===== config.mk =====
export PLATFORM = ihp-sg13g2
export DESIGN_NAME = cop_instr_issuer
export DESIGN_NICKNAME = d
export VERILOG_FILES = /design/src/rtl/cop_instr_issuer.sv
export SDC_FILE = /design/constraint.sdc
export NUM_CORES = 1
export LEC_CHECK = 0
export BUFFER_PORTS_ARGS = -buffer_cell sg13g2_buf_2
export CAP_MARGIN = 20
export CORE_ASPECT_RATIO = 0.75
export CORE_MARGIN = 17
export CORE_UTILIZATION = 48
export CTS_CLUSTER_DIAMETER = 60
export DETAILED_ROUTE_END_ITERATION = 10
export PLACE_DENSITY = 0.7
export SLEW_MARGIN = 5
export SYNTH_ARGS = -nofsm -noshare
export SYNTH_HDL_FRONTEND = slang
export SYNTH_SLANG_ARGS = --single-unit

===== constraint.sdc =====
create_clock -name clk -period 1.49 [get_ports clk]
set_clock_uncertainty 0.05 [all_clocks]
set_input_delay 0.0745 -clock clk [delete_from_list [all_inputs] [get_ports clk]]
set_output_delay 0.0745 -clock clk [all_outputs]
set_load 0.02 [all_outputs]

===== src/rtl/cop_instr_issuer.sv =====
// Host-side instruction issuer for the matrix coprocessor: buffers host commands,
// packs them into 32-bit instruction words and issues them one at a time.
module cop_instr_issuer #(
    parameter int DEPTH   = 8,
    parameter int TIMEOUT = 4096
) (
    input  logic        clk,
    input  logic        reset_n,
    input  logic        cmd_valid,
    output logic        cmd_ready,
    input  logic [3:0]  cmd_opcode,
    input  logic [7:0]  cmd_addr,
    input  logic [15:0] cmd_data,
    input  logic        flush,
    output logic [31:0] instruction,
    output logic        activate_instruction,
    input  logic        cop_done,
    input  logic [15:0] cop_data,
    output logic [15:0] rd_data,
    output logic        rd_valid,
    output logic        busy,
    output logic        err_timeout,
    output logic [15:0] issued_cnt
);

    localparam int AW = $clog2(DEPTH);
    localparam int CW = AW + 1;
    localparam int TW = $clog2(TIMEOUT);
    localparam logic [CW-1:0] FULL_CNT = CW'(DEPTH);
    localparam logic [TW-1:0] TMO_LAST = TW'(TIMEOUT - 1);
    localparam logic [3:0]    OP_READ  = 4'd1;

    typedef enum logic [1:0] {
        ST_IDLE  = 2'd0,
        ST_ISSUE = 2'd1,
        ST_WAIT  = 2'd2,
        ST_GAP   = 2'd3
    } state_t;

    // Entry layout matches instruction[27:0]: {data, addr, opcode}
    logic [27:0]   fifo_mem [DEPTH];
    logic [AW-1:0] wr_ptr_q, wr_ptr_d;
    logic [AW-1:0] rd_ptr_q, rd_ptr_d;
    logic [CW-1:0] count_q, count_d;
    logic          cmd_ready_q, cmd_ready_d;
    logic          push_s, pop_s, empty_s;

    state_t        state_q, state_d;
    logic [TW-1:0] tmo_q, tmo_d;
    logic [31:0]   instruction_q, instruction_d;
    logic          activate_q, activate_d;
    logic [15:0]   rd_data_q, rd_data_d;
    logic          rd_valid_q, rd_valid_d;
    logic          busy_q, busy_d;
    logic          err_q, err_d;
    logic [15:0]   issued_q, issued_d;
    logic          cop_done_q;
    logic          done_rise_s;

    assign empty_s     = (count_q == {CW{1'b0}});
    assign push_s      = cmd_valid & cmd_ready_q & ~flush;
    assign pop_s       = (state_q == ST_IDLE) & ~empty_s;
    assign done_rise_s = cop_done & ~cop_done_q;

    // FIFO pointer/count next-state; flush wins over a same-cycle push
    always_comb begin
        wr_ptr_d = wr_ptr_q;
        rd_ptr_d = rd_ptr_q;
        count_d  = count_q;
        if (flush) begin
            wr_ptr_d = {AW{1'b0}};
            rd_ptr_d = {AW{1'b0}};
            count_d  = {CW{1'b0}};
        end else begin
            if (push_s) begin
                wr_ptr_d = wr_ptr_q + AW'(1);
            end else begin
                wr_ptr_d = wr_ptr_q;
            end
            if (pop_s) begin
                rd_ptr_d = rd_ptr_q + AW'(1);
            end else begin
                rd_ptr_d = rd_ptr_q;
            end
            case ({push_s, pop_s})
                2'b10:   count_d = count_q + CW'(1);
                2'b01:   count_d = count_q - CW'(1);
                default: count_d = count_q;
            endcase
        end
        cmd_ready_d = (count_d != FULL_CNT);
    end

    // Issue FSM next-state and registered output values
    always_comb begin
        state_d       = state_q;
        tmo_d         = tmo_q;
        instruction_d = instruction_q;
        activate_d    = 1'b0;
        rd_data_d     = rd_data_q;
        rd_valid_d    = 1'b0;
        err_d         = err_q;
        issued_d      = issued_q;
        case (state_q)
            ST_IDLE: begin
                if (!empty_s) begin
                    state_d       = ST_ISSUE;
                    instruction_d = {4'b0000, fifo_mem[rd_ptr_q]};
                    activate_d    = 1'b1;
                end else begin
                    state_d = ST_IDLE;
                end
            end
            ST_ISSUE: begin
                tmo_d   = {TW{1'b0}};
                state_d = ST_WAIT;
            end
            ST_WAIT: begin
                // A completion in the timeout cycle still counts as success
                if (done_rise_s) begin
                    issued_d = issued_q + 16'd1;
                    state_d  = ST_GAP;
                    if (instruction_q[3:0] == OP_READ) begin
                        rd_data_d  = cop_data;
                        rd_valid_d = 1'b1;
                    end else begin
                        rd_data_d  = rd_data_q;
                    end
                end else if (tmo_q == TMO_LAST) begin
                    err_d   = 1'b1;
                    state_d = ST_GAP;
                end else begin
                    tmo_d = tmo_q + TW'(1);
                end
            end
            ST_GAP: begin
                state_d = ST_IDLE;
            end
            default: begin
                state_d = ST_IDLE;
            end
        endcase
        busy_d = (state_d != ST_IDLE) | (count_d != {CW{1'b0}});
    end

    // FIFO storage; contents need no reset since pointers define validity
    always_ff @(posedge clk) begin
        if (push_s) begin
            fifo_mem[wr_ptr_q] <= {cmd_data, cmd_addr, cmd_opcode};
        end
    end

    // State registers
    always_ff @(posedge clk or negedge reset_n) begin
        if (!reset_n) begin
            wr_ptr_q      <= {AW{1'b0}};
            rd_ptr_q      <= {AW{1'b0}};
            count_q       <= {CW{1'b0}};
            cmd_ready_q   <= 1'b0;
            state_q       <= ST_IDLE;
            tmo_q         <= {TW{1'b0}};
            instruction_q <= 32'd0;
            activate_q    <= 1'b0;
            rd_data_q     <= 16'd0;
            rd_valid_q    <= 1'b0;
            busy_q        <= 1'b0;
            err_q         <= 1'b0;
            issued_q      <= 16'd0;
            cop_done_q    <= 1'b0;
        end else begin
            wr_ptr_q      <= wr_ptr_d;
            rd_ptr_q      <= rd_ptr_d;
            count_q       <= count_d;
            cmd_ready_q   <= cmd_ready_d;
            state_q       <= state_d;
            tmo_q         <= tmo_d;
            instruction_q <= instruction_d;
            activate_q    <= activate_d;
            rd_data_q     <= rd_data_d;
            rd_valid_q    <= rd_valid_d;
            busy_q        <= busy_d;
            err_q         <= err_d;
            issued_q      <= issued_d;
            cop_done_q    <= cop_done;
        end
    end

    assign cmd_ready            = cmd_ready_q;
    assign instruction          = instruction_q;
    assign activate_instruction = activate_q;
    assign rd_data              = rd_data_q;
    assign rd_valid             = rd_valid_q;
    assign busy                 = busy_q;
    assign err_timeout          = err_q;
    assign issued_cnt           = issued_q;

endmodule


# Word level (Yosys, flattened, before mapping)
# Memories as Yosys holds them, arrays and structs flattened. A register that Yosys moved wholly into a read port is not among the register bits.
# Index checks and enable logic that the tools add are counted.
[word_totals] ff_bits=62 inputBits=49 n_memories=1 ramBits=224
[memory_table] name="fifo_mem" depth=8 width=28 read_ports=1 rd_clocked_by_memory_dff=1 write_ports=1 line="41" source="logic [27:0] fifo_mem [DEPTH];"
[classes] add_sub_neg=6 mux=20 n_reduce_logical=13 n_eq_ne=10 n_bitwise=9
[ops] operator="12-bit two-way mux" count=2
[ops] operator="12-bit case mux with 2 select lines" count=1
[ops] operator="16-bit by 1-bit adder with 16-bit output, second input constant" count=1
[ops] operator="12-bit by 1-bit adder with 12-bit output, second input constant" count=1
[ops] operator="12-bit equality test, second input constant" count=1
[ops] operator="3-bit two-way mux" count=4
[ops] operator="3-bit AND reduction" count=3
[ops] operator="1-bit two-way mux" count=8
[ops] operator="2-bit case mux with 4 select lines" count=1
[ops] operator="4-bit case mux with 2 select lines" count=1
[ops] operator="2-bit nonzero test" count=4
[ops] operator="3-bit by 1-bit adder with 3-bit output, second input constant" count=2
[ops] operator="2-bit equality test, second input constant" count=3
[ops] operator="4-bit by 1-bit adder with 4-bit output, second input constant" count=1
[ops] operator="1-bit AND" count=4
[ops] operator="2-bit by 1-bit equality test with 1-bit output, second input constant" count=2
[ops] operator="4-bit by 1-bit equality test with 1-bit output, second input constant" count=1
[ops] operator="4-bit zero test" count=1
[ops] operator="2-bit two-way mux" count=2
[ops] operator="4-bit two-way mux" count=1
[ops] operator="2-bit inequality test, second input constant" count=2
[ops] operator="4-bit inequality test, second input constant" count=1
[ops] operator="1-bit NOT" count=4
[ops] operator="2-bit AND reduction" count=2
[ops] operator="5 further kinds" count=5

# Longest topological paths before layout
[logic_depth] ltp_word=8 mapped_depth=9

# Worst setup path after synthesis
# Ideal clock, no wire load.
[synth_path] path_type="reg-to-reg" startpoint="reg state_q[1]" endpoint="reg issued_q[15], in the netlist issued_cnt[15]" arrival_ns=1.128 n_path_buf=4 path_stages_with_launch=10 period_less_slack_ns=1.302 path_slack_ns=0.188 path_cell_list="dfrbpq_1 -> buf_16 -> nor2b_2 -> buf_8 -> and4_1 -> buf_8 -> nand4_1 -> buf_4 -> nor3_2 -> xor2_1"
[synth_between] elab_chain_len=2
[synth_lines] element="from (decl)" line="48" source="state_t state_q, state_d;"
[synth_lines] element="from (signal assigned)" line="175" source="state_q <= state_d;"
[synth_lines] element="2-bit equality test" line="104" source="case (state_q)"
[synth_lines] element="2-bit AND reduction (no source line)"
[synth_lines] element="to (signal assigned)" line="183" source="issued_q <= issued_d;"
[synth_lines] element="to (decl)" line="56" source="logic [15:0] issued_q, issued_d;"
# Every way passes these cells.
# A chain may end at the register's enable or synchronous reset.

# Final worst setup path
[layout_path] startpoint="reg wr_ptr_q[0]" endpoint="mem fifo_mem[7][6]"
[layout_rtl] element="from (decl)" line="42" source="logic [AW-1:0] wr_ptr_q, wr_ptr_d;"
[layout_rtl] element="from (signal assigned)" line="156" source="wr_ptr_q <= {AW{1'b0}};"
[layout_rtl] element="from (signal assigned)" line="171" source="wr_ptr_q <= wr_ptr_d;"
[layout_rtl] element="to (decl)" line="41"
# No word-level cell before the write port.

==> flow_summary.toml <==
[worst_setup_path]
endpoint = "fifo_mem[7][6]$_DFFE_PP_"
reg2reg_to = "fifo_mem[7][6]$_DFFE_PP_"
path_cells = "nand3_1, nor2_1, buf_1, buf_2, mux2_1"
r2r_setup_slack_ns = 0.09
cp.arrival_ns = 1.55
crit_family = "simple AND/OR/NAND/NOR gates"
r2r_start = "wr_ptr_q[0]$_DFFE_PN0P_"
reg2reg_depth = 5
cp_num_buf_inv = 2
start_kind = "flop"
slowest_stage = "dfrbpq_1"
critPathMaxStageDelay_ns = 0.28
required_ns = 1.64
cp.depth = 5
crit_type = "flop to flop"
critPathCaptureType = "flop"
worstSetupStartpoint = "wr_ptr_q[0]$_DFFE_PN0P_"
cp_max_fo = 8

[placement]
place_area_sq_mm = 0.0286
port_buffers = 113
finalWeightedCongestion = 0.461
dp_cells = 1376
place_ws_ns = 0.120
hpwlAfterDp_um = 32000

[finish]
layout_common_cells = "dfrbpq_1, mux2_1, tiehi"
layout.nets = 1522
num_antenna_cells = 0
layout-drive-gt1-share = 0.157
design_area_sq_mm = 0.0318
multiInputGateArea_sq_mm = 0.00931
final_common_cell = "dfrbpq_1"
fin_util = 0.605
stdcell_count = 1485
fillers = 2449
regArea_sq_mm = 0.0154
area_growth_pct = 22.9

[cts]
cts_tree = "done"
clk_pin_slew_ns = 0.03
numCtsBuffers = 50
htree_num_levels = 3
clock_path_buffers = 3
clk_latency_ns = 0.32
clkSinkCount = 314
cts_setup_buffers = 0
root_buffer = "buf_8"

[synth]
syn_avg_cell_area_sq_um = 25.2
synth_top_area_cell = "dfrbpq_1"
syn_area_sq_mm = 0.0259
ys_types = 34
yosys-top-cells-area = "dfrbpq_1, mux2_1, mux4_1, a21oi_1, buf_1"
netlist.area_leader.share = 0.594
synth_seq_cells = 314
ys_warn_count = 1
ys_seq_area_frac = 0.594
synth_top_flop_cell = "dfrbpq_1"
netlist_instances = 1028

[floorplanning]
start_util = 0.492
row_count = 52
die_area_sq_mm = 0.0710
die_height_um = 235
taps = 0
design.core.area_sq_mm = 0.0526
ioPinCount = 118
fp.dieW_um = 302

[drt]
drt_iter0_drc = 414
drt.antenna.violating_nets = 0
firstDrtPassIters = 4
wirelength_um = 44000
dr_total_vias = 8645
viasPerCell = 5.82
drcViolationCount = 0
wl_per_cell_um = 29.6

[timing]
grt_setup_unrepaired = "true"
clock.fmax_ghz = 0.715
drv_fanout = 0
drv_slew = 0
worst_pin_slew_ns = 0.293
maxSlewHeadroom = 0.883
period_minus_slack_ns = 1.40
finalCritPeriodShare = 0.939
finalWorstSetupSlack_ns = 0.0913
hold_violations = 0
setup_viol = 0

[global_routing]
antenna_found_initial = 0
grt_pass1_wl_um = 68300
grt_max_degree = 9
track_usage = 0.0811
grt_pass1_vias = 9579
grt-ovfl-total = 0

[run]
drv_cap = 0

[run_status]
outcome = "finished clean"

[hold_path]
hold_class = "input pin to flop"

[pwr]
p_per_area_mw_per_mm2 = 834
peakVddDrop_v = 0.00877
p_leak_nw = 1540
## synthesized netlist by cell type (7+ instances only)
| library cell | number |
|---|---|
| buf_2 | 32 |
| dfrbpq_1 | 314 |
| xor2_1 | 9 |
| mux2_1 | 242 |
| buf_4 | 17 |
| nand3_1 | 18 |
| nand2_1 | 15 |
| nand2b_1 | 12 |
| and2_1 | 7 |
| a21o_1 | 7 |
| a21oi_1 | 60 |
| buf_1 | 56 |
| nor2b_1 | 29 |
| o21ai_1 | 19 |
| inv_1 | 13 |
| xnor2_1 | 14 |
| nand4_1 | 7 |
| nor4_1 | 9 |
| nor2_1 | 55 |
| mux4_1 | 56 |
## area by class of cell
class | count | area share
Sequential cell | 314 | 0.484
Multi-Input combinational cell | 587 | 0.293
Timing Repair Buffer | 278 | 0.0916
Clock buffer | 59 | 0.0766
Tie cell | 228 | 0.0520
Inverter | 14 | 0.00245
Clock inverter | 5 | 0.00103
## routing by layer
layer,routed length (um),global-route usage
Metal2,23000,0.185
Metal3,20800,0.143
Metal4,211,0
Metal5,0,0
## cells by family after synthesis
kind of cell | after synthesis | synth area share
buffers and inverters | 125 | 0.0458
AOI/OAI and AO/OA | 91 | 0.0335
and+or+nand+nor | 175 | 0.0606
xor gates and xnor gates | 23 | 0.0129
other | 2 | 0.000561
muxes | 298 | 0.252
DFF | 314 | 0.594
## metrics by stage
step | power, mW | hold WS, ns | setup TNS (ns)
6_report | 26.5 | 0.0580 | 0
5_1_grt | 27.4 | 0.0520 | -0.0214
2_1_floorplan | 17.6 | 0.0567 | 0
3_5_place_dp | 18.8 | 0.133 | 0
4_1_cts | 26.6 | 0.0289 | 0
3_3_place_gp | 18.7 | 0.134 | 0
## registers in the layout, summed over array words and instances (netlist names)
signal	cells
fifo_mem	224
rd_ptr_q	3
state_q	2
instruction	28
tmo_q	12
cop_done_q	1
count_q	4
busy	1
wr_ptr_q	3
rd_valid	1
err_timeout	1
issued_cnt	16
rd_data	16
cmd_ready	1
activate_instruction	1
## worst min-delay path, cell delays in order
cell and delay (ns):
buf_2 0.10, buf_1 0.16, a21oi_1 0.05
## power by group
part / internal, mW / total, mW / switching [mW]
clock network: 5.21 / 7.79 / 2.59
logic: 2.55 / 4.45 / 1.90
registers: 13.6 / 14.3 / 0.628
## repair_timing
item                                   in CTS  in global routing
setup endpoints to repair                   0                 15
hold buffers                               45                  0
resized for setup                           0                  2
endpoints found under the hold margin     241                  0
## how the worst min path moves through the flow
| stage | startpoint | cells after the start | end |
|---|---|---|---|
| floorplan | cop_done | 0 | cop_done_q$_DFF_PN0_ |
| global placement | cop_done | 1 | cop_done_q$_DFF_PN0_ |
| detailed placement | cop_done | 1 | cop_done_q$_DFF_PN0_ |
| CTS | flush | 3 | rd_ptr_q[1]$_DFFE_PN0P_ |
| global route | reset_n | 2 | issued_cnt[2]$_DFFE_PN0P_ |
| finish | flush | 3 | count_q[2]$_DFF_PN0_ |
No activity file was read; power rests on OpenSTA's default activity.
